==> src/rtl/dmem_bridge_pkg.sv <==
// Shared types and sizing helpers for the data-memory stream bridge.
package dmem_bridge_pkg;

  typedef enum logic {
    SNK_IDLE,
    SNK_DRAIN
  } snk_state_t;

  typedef enum logic [1:0] {
    SRC_IDLE,
    SRC_READ,
    SRC_EMIT
  } src_state_t;

  typedef enum logic [1:0] {
    GNT_NONE,
    GNT_HOST,
    GNT_SNK,
    GNT_SRC
  } gnt_t;

  function automatic int lanes(input int stream_w, input int word_w);
    return stream_w / word_w;
  endfunction

  function automatic int lane_idx_w(input int n);
    return (n <= 1) ? 1 : $clog2(n);
  endfunction

  // Width able to hold the values 0..n inclusive.
  function automatic int cnt_w(input int n);
    return $clog2(n + 1);
  endfunction

endpackage

==> src/rtl/dmem_stream_src.sv <==
// Source stream engine: issues word reads on granted cycles, tags its own reads
// through an RD_LAT-deep pipe and assembles returned words into one wide beat.
module dmem_stream_src
  import dmem_bridge_pkg::*;
#(
  parameter int STREAM_W = 512,
  parameter int WORD_W   = 32,
  parameter int ADDR_W   = 32,
  parameter int RD_LAT   = 1,
  parameter int SRC_BASE = 0,
  parameter int LEN_W    = 16
) (
  input  logic                clk,
  input  logic                reset,
  input  logic                req,
  input  logic [LEN_W-1:0]    len,
  input  logic                gnt,
  input  logic [WORD_W-1:0]   core_q,
  output logic                rd_req,
  output logic [ADDR_W-1:0]   rd_addr,
  output logic                sop,
  output logic                eop,
  output logic                valid,
  output logic [STREAM_W-1:0] q,
  output logic                busy,
  output logic                pkt_done
);

  localparam int LANES = lanes(STREAM_W, WORD_W);
  localparam int CW    = cnt_w(LANES);

  src_state_t          state;
  logic [CW-1:0]       issued;
  logic [CW-1:0]       returned;
  logic [LEN_W-1:0]    remaining;
  logic                first;
  logic [RD_LAT-1:0]   tag_p;
  logic [STREAM_W-1:0] asm_p;
  logic [STREAM_W-1:0] asm_next;
  logic                issue;
  logic                land;

  assign rd_req   = (state == SRC_READ) && (issued != CW'(LANES));
  assign issue    = rd_req && gnt;
  // Only words whose tag reaches the end of the pipe are ours; host reads pass untagged.
  assign land     = tag_p[RD_LAT-1];
  assign asm_next = (asm_p >> WORD_W) | (STREAM_W'(core_q) << (STREAM_W - WORD_W));

  always_ff @(posedge clk) begin
    if (land) asm_p <= asm_next;
  end

  always_ff @(posedge clk or posedge reset) begin
    if (reset) begin
      state     <= SRC_IDLE;
      rd_addr   <= '0;
      issued    <= '0;
      returned  <= '0;
      remaining <= '0;
      first     <= 1'b0;
      tag_p     <= '0;
      sop       <= 1'b0;
      eop       <= 1'b0;
      valid     <= 1'b0;
      q         <= '0;
      busy      <= 1'b0;
      pkt_done  <= 1'b0;
    end else begin
      tag_p    <= RD_LAT'({tag_p, issue});
      pkt_done <= 1'b0;
      case (state)
        SRC_IDLE: begin
          if (req && (len != '0)) begin
            state     <= SRC_READ;
            remaining <= len;
            rd_addr   <= ADDR_W'(SRC_BASE);
            issued    <= '0;
            returned  <= '0;
            first     <= 1'b1;
            busy      <= 1'b1;
          end
        end
        SRC_READ: begin
          if (issue) begin
            rd_addr <= rd_addr + ADDR_W'(1);
            issued  <= issued + CW'(1);
          end
          if (land) begin
            returned <= returned + CW'(1);
            if (returned == CW'(LANES - 1)) begin
              state <= SRC_EMIT;
              q     <= asm_next;
              valid <= 1'b1;
              sop   <= first;
              eop   <= (remaining == LEN_W'(1));
            end
          end
        end
        SRC_EMIT: begin
          valid     <= 1'b0;
          sop       <= 1'b0;
          eop       <= 1'b0;
          first     <= 1'b0;
          remaining <= remaining - LEN_W'(1);
          issued    <= '0;
          returned  <= '0;
          if (eop) begin
            state    <= SRC_IDLE;
            busy     <= 1'b0;
            pkt_done <= 1'b1;
          end else begin
            state <= SRC_READ;
          end
        end
        default: state <= SRC_IDLE;
      endcase
    end
  end

endmodule

==> src/rtl/dmem_stream_bridge.sv <==
// Arbitrates the core data port between host, sink engine and source engine.
// Optional build macro DMEM_BRIDGE_STATS_EN enables the saturating packet/drop counters.
module dmem_stream_bridge
  import dmem_bridge_pkg::*;
#(
  parameter int STREAM_W = 512,
  parameter int WORD_W   = 32,
  parameter int ADDR_W   = 32,
  parameter int RD_LAT   = 1,
  parameter int SNK_BASE = 0,
  parameter int SRC_BASE = 0,
  parameter int LEN_W    = 16
) (
  input  logic                clk,
  input  logic                reset,
  input  logic [ADDR_W-1:0]   data_addr,
  input  logic [WORD_W-1:0]   data_din,
  input  logic                data_we,
  input  logic                data_oe,
  output logic [WORD_W-1:0]   data_q,
  input  logic                snk_sop,
  input  logic                snk_eop,
  input  logic                snk_valid,
  input  logic [STREAM_W-1:0] snk_din,
  output logic                snk_ready,
  input  logic                src_req,
  input  logic [LEN_W-1:0]    src_len,
  output logic                src_sop,
  output logic                src_eop,
  output logic                src_valid,
  output logic [STREAM_W-1:0] src_q,
  output logic                src_busy,
  output logic [ADDR_W-1:0]   core_data_addr,
  output logic [WORD_W-1:0]   core_data_din,
  output logic                core_data_we,
  output logic                core_data_oe,
  input  logic [WORD_W-1:0]   core_data_q,
  output logic [31:0]         snk_pkt_cnt,
  output logic [31:0]         src_pkt_cnt,
  output logic [31:0]         snk_drop_cnt
);

  localparam int LANES = lanes(STREAM_W, WORD_W);
  localparam int LIW   = lane_idx_w(LANES);

  snk_state_t          snk_state;
  logic [ADDR_W-1:0]   snk_ptr;
  logic [LIW-1:0]      snk_lane;
  logic                snk_eop_q;
  logic [STREAM_W-1:0] snk_beat;
  gnt_t                gnt;
  logic                snk_gnt;
  logic                src_gnt;
  logic                src_rd_req;
  logic [ADDR_W-1:0]   src_addr;
  logic                snk_done;
  logic                snk_drop;
  logic                src_done;

  // Fixed priority: the host is combinationally passed through whenever it strobes.
  always_comb begin
    gnt = GNT_NONE;
    if (data_we | data_oe)          gnt = GNT_HOST;
    else if (snk_state == SNK_DRAIN) gnt = GNT_SNK;
    else if (src_rd_req)             gnt = GNT_SRC;
  end

  assign snk_gnt = (gnt == GNT_SNK);
  assign src_gnt = (gnt == GNT_SRC);

  always_comb begin
    core_data_addr = '0;
    core_data_din  = '0;
    core_data_we   = 1'b0;
    core_data_oe   = 1'b0;
    case (gnt)
      GNT_HOST: begin
        core_data_addr = data_addr;
        core_data_din  = data_din;
        core_data_we   = data_we;
        core_data_oe   = data_oe;
      end
      GNT_SNK: begin
        core_data_addr = snk_ptr;
        core_data_din  = snk_beat[WORD_W-1:0];
        core_data_we   = 1'b1;
      end
      GNT_SRC: begin
        core_data_addr = src_addr;
        core_data_oe   = 1'b1;
      end
      default: ;
    endcase
  end

  assign data_q    = core_data_q;
  assign snk_ready = (snk_state == SNK_IDLE);
  assign snk_drop  = snk_valid & ~snk_ready;
  assign snk_done  = snk_gnt && (snk_lane == LIW'(LANES - 1)) && snk_eop_q;

  // The beat shifts down one word per granted write so lane 0 is always at the bottom.
  always_ff @(posedge clk) begin
    if ((snk_state == SNK_IDLE) && snk_valid) snk_beat <= snk_din;
    else if (snk_gnt)                         snk_beat <= snk_beat >> WORD_W;
  end

  always_ff @(posedge clk or posedge reset) begin
    if (reset) begin
      snk_state <= SNK_IDLE;
      snk_ptr   <= ADDR_W'(SNK_BASE);
      snk_lane  <= '0;
      snk_eop_q <= 1'b0;
    end else if (snk_state == SNK_IDLE) begin
      if (snk_valid) begin
        snk_state <= SNK_DRAIN;
        snk_lane  <= '0;
        snk_eop_q <= snk_eop;
        if (snk_sop) snk_ptr <= ADDR_W'(SNK_BASE);
      end
    end else if (snk_gnt) begin
      snk_ptr  <= snk_ptr + ADDR_W'(1);
      snk_lane <= snk_lane + LIW'(1);
      if (snk_lane == LIW'(LANES - 1)) snk_state <= SNK_IDLE;
    end
  end

  dmem_stream_src #(
    .STREAM_W (STREAM_W),
    .WORD_W   (WORD_W),
    .ADDR_W   (ADDR_W),
    .RD_LAT   (RD_LAT),
    .SRC_BASE (SRC_BASE),
    .LEN_W    (LEN_W)
  ) u_src (
    .clk      (clk),
    .reset    (reset),
    .req      (src_req),
    .len      (src_len),
    .gnt      (src_gnt),
    .core_q   (core_data_q),
    .rd_req   (src_rd_req),
    .rd_addr  (src_addr),
    .sop      (src_sop),
    .eop      (src_eop),
    .valid    (src_valid),
    .q        (src_q),
    .busy     (src_busy),
    .pkt_done (src_done)
  );

`ifdef DMEM_BRIDGE_STATS_EN
  always_ff @(posedge clk or posedge reset) begin
    if (reset) begin
      snk_pkt_cnt  <= '0;
      src_pkt_cnt  <= '0;
      snk_drop_cnt <= '0;
    end else begin
      if (snk_done && (snk_pkt_cnt != '1))  snk_pkt_cnt  <= snk_pkt_cnt + 32'd1;
      if (src_done && (src_pkt_cnt != '1))  src_pkt_cnt  <= src_pkt_cnt + 32'd1;
      if (snk_drop && (snk_drop_cnt != '1)) snk_drop_cnt <= snk_drop_cnt + 32'd1;
    end
  end
`else
  logic stats_unused;
  assign stats_unused = snk_done | src_done | snk_drop;
  assign snk_pkt_cnt  = '0;
  assign src_pkt_cnt  = '0;
  assign snk_drop_cnt = '0;
`endif

endmodule

==> config.mk <==
export PLATFORM = asap7
export DESIGN_NAME = dmem_stream_bridge
export DESIGN_NICKNAME = d
export VERILOG_FILES = /design/src/rtl/dmem_bridge_pkg.sv /design/src/rtl/dmem_stream_src.sv /design/src/rtl/dmem_stream_bridge.sv
export SDC_FILE = /design/constraint.sdc
export NUM_CORES = 2
export LEC_CHECK = 0
export ABC_AREA = 1
export BUFFER_PORTS_ARGS = -buffer_cell BUFx2_ASAP7_75t_R
export CORE_UTILIZATION = 48
export CORNER = TC
export DETAILED_ROUTE_END_ITERATION = 16
export HOLD_SLACK_MARGIN = 6.0
export PLACE_DENSITY = 0.71
export SETUP_SLACK_MARGIN = 20.0
export SLEW_MARGIN = 20
export SYNTH_ARGS = -nofsm -noshare
export SYNTH_HDL_FRONTEND = slang
export SYNTH_SLANG_ARGS = --single-unit
==> constraint.sdc <==
# times in ps, capacitances in fF
create_clock -name clk -period 2460 [get_ports clk]
set_input_delay 492 -clock clk [delete_from_list [all_inputs] [get_ports clk]]
set_output_delay 492 -clock clk [all_outputs]
set_load 5 [all_outputs]
==> metrics <==
max-slew violations=just under 50; CTS Buf Count=87; cell count after synthesis=~8,100; r2r setup slk=around 1500 ps; root buf cell=BUFx16f; Die Span X=48.8 µm; TritonCTS clock tree=built; Leak=1060 nW; layout cell share with drive strength beyond 1=17.1%; post-route setup TNS=0 ps; P per Cell Area=around 1400 mW/mm²; Max Clock Freq=just under 800 MHz; first-pass iteration count of the detailed router=7; area grow syn2layout=13.8%; DRT iter0 DRCs=between 2,000 and 2,500; # rows=between 150 and 200; fillers=11,100; # diodes=0; WS Path Type=in -> out; worst hold-check path type=reg -> reg; pin count of the biggest net entering global routing=around 200; Synth Flop Type=DFFHQNx1; floorplan die height=~50 µm; PostCTS Resize Cnt=0; Max clock buf depth=3; Skew-Pair Late Insertion Delay=~100 ps; Critical Path RT=roughly 2000 ps; die area=0.00239 mm²; Synth Register Bits=around 1,600; Max Cap Viol=0; Sink Count=approximately 1,600; R2R cell count=13; Final period util=between 50% and 60%; GRT Total Usage=13.3%; drt wl/cell=between 2 and 3 µm; top cells by count, synth=NOR2x1 (2,094), AO21x1 (1,948), INVx1 (1,141); GPL Wtd Cong=roughly 0.62; hold depth=2; first-pass GRT wire length=between 30,000 and 40,000 µm; critical-path maximum fanout=55; DP Wirelength=21,200 µm; CP Launch Type=primary input; clk_skew=~15 ps; drt drc=0; core area=0.00218 mm²; post-synth top area share=27.5%; sequential-to-total area share from yosys stat=between 40% and 50%; # Post-CTS Setup Buffers=0; placed cells=around 9,900; Vias/cell=between 7 and 8; Final Non-Filler Cells=just over 10,000; Final Hold Fails=0; Slew @ Worst Pin=~350 ps; Final Setup Violations=0; Syn. warnings=1; mean post-synth cell area=0.131 µm²; RR Endpoint=u_src.q[292]$_DFFE_PP0P_; Setup crit end kind=primary output; Worst EP arrival=779 ps; clk slew on worst S/H paths=around 19 ps; RSZ-0062 raised after global routing=no; status=finished, violations left; I/O pin total=between 1,000 and 1,500; # port buffers=between 1,000 and 1,500; Hold EP=u_src.q[5]$_DFFE_PP0P_; failing checks=max-slew violations; Worst slew margin=-8.22%; dominant cell type by area after synthesis=DFFHQNx1; Final nets=~10,000; GRT overflow=0; Area contributors post-synth=DFFHQNx1 (27%), DFFASRHQNx1 (22%), NOR2x1 (17%); Synth cell types=39; Final min period=~1300 ps; Hold WS=54.0 ps; Worst Min Path Start=u_src.asm_p[37]$_DFFE_PP_; DRT antenna net count=0; Worst R2R Start=u_src.land$_DFF_PP0_; most frequent cell after synthesis=NOR2x1; area of the multi-input gates=about 430 µm²; Initial Util=about half; # hold bufs at CTS=0; DR vias=a little over 70,000; ys async rst share=around two fifths; mapped cell area=0.00105 mm²; vias in the first global route=about 63,000; FF+latch area=approximately 520 µm²; drt total wl=27,700 µm; Clock H-tree levels=3; Worst VDD drop=between 700 and 800 µV
cells by family (layout without fill, tap and decap cells):
family / Yosys count / in the layout / share of synthesized area (%)
simple gates: 2422 / 2422 / 20.5
compound gates: 2258 / 2258 / 19.7
buf+inv: 1763 / 2637 / 10.0
flops: 1607 / 1607 / 49.6
xor+xnor: 14 / 14 / 0.213
other cells: 2 / 711 / 0.00831
worst max-delay path, stage by stage:
cell and delay (ps):
BUFx2 16, NOR2x1 26, NAND2x1 27, INVx2 16, BUFx3 37, AO22x1 65
BUFx2 30
sequential cells by signal (all words and copies together) (netlist names):
register         count
snk_lane             4
u_src.busy           1
u_src.valid          1
u_src.eop            1
snk_beat           512
u_src.returned       5
u_src.sop            1
u_src.remaining     16
u_src.issued         5
u_src.q            512
u_src.asm_p        480
snk_state            1
u_src.state          2
u_src.first          1
u_src.rd_addr       32
snk_ptr             32
u_src.land           1
area by class of cell:
type	instances	share of cell area, %
Sequential cell	1607	43.6
Multi-Input combinational cell	4694	35.5
Timing Repair Buffer	1326	8.97
Inverter	1147	4.20
Clock buffer	132	3.69
Tie cell	711	2.59
Tap cell	433	1.05
Clock inverter	32	0.401
metal layers:
metal	GRT usage (%)	up-vias	wire length (µm)
M1	-	27300	-
M2	29.7	38500	9380
M3	25.2	4836	12400
M4	6.35	994	4220
M5	4.68	10	1620
M6	0.0618	8	14
M7	0	-	6
worst max path at each step:
| stage | start | endpoint | slack (ps) |
|---|---|---|---|
| 2_1_floorplan | reset | snk_lane[0]$_DFFE_PP0P_ | 247 |
| 3_3_place_gp | data_oe | core_data_addr[3] | 1210 |
| 3_5_place_dp | snk_valid | snk_beat[116]$_DFFE_PP_ | 1206 |
| 4_1_cts | data_oe | core_data_addr[11] | 1206 |
| 5_1_grt | data_oe | core_data_din[9] | 1184 |
| 6_report | data_oe | core_data_din[25] | 1189 |
placed cells by master, fill, tap and decap left out, types with 33 or more instances in the layout:
master	count
OA21x2	64
TIEHIx1	615
AO22x1	33
BUFx2	1259
AOI21x1	33
DFFHQNx1	992
NOR2x1	2094
TIELOx1	96
DFFASRHQNx1	615
NAND2x1	181
AO21x1	1947
BUFx24	103
OAI21x1	107
AND2x2	53
AO32x1	35
INVx1	1138
power breakdown:
| part | leakage (nW) | switching, mW | internal [mW] |
|---|---|---|---|
| Clock | 75.1 | 0.288 | 0.406 |
| Sequential | 307 | 0.0508 | 0.731 |
| Combinational | 676 | 0.121 | 0.116 |
per-stage QoR:
step	power, mW	util (%)	worst slack (ps)	cell area [µm²]
6_report	1.71	54.9	1189	1200
5_1_grt	1.75	54.9	1184	1200
4_1_cts	1.72	54.4	1206	1190
3_5_place_dp	1.04	52.2	1206	1140
3_3_place_gp	1.04	52.2	1210	1140
2_1_floorplan	0.991	-	247	1080
(Power assumes the default switching activity.)
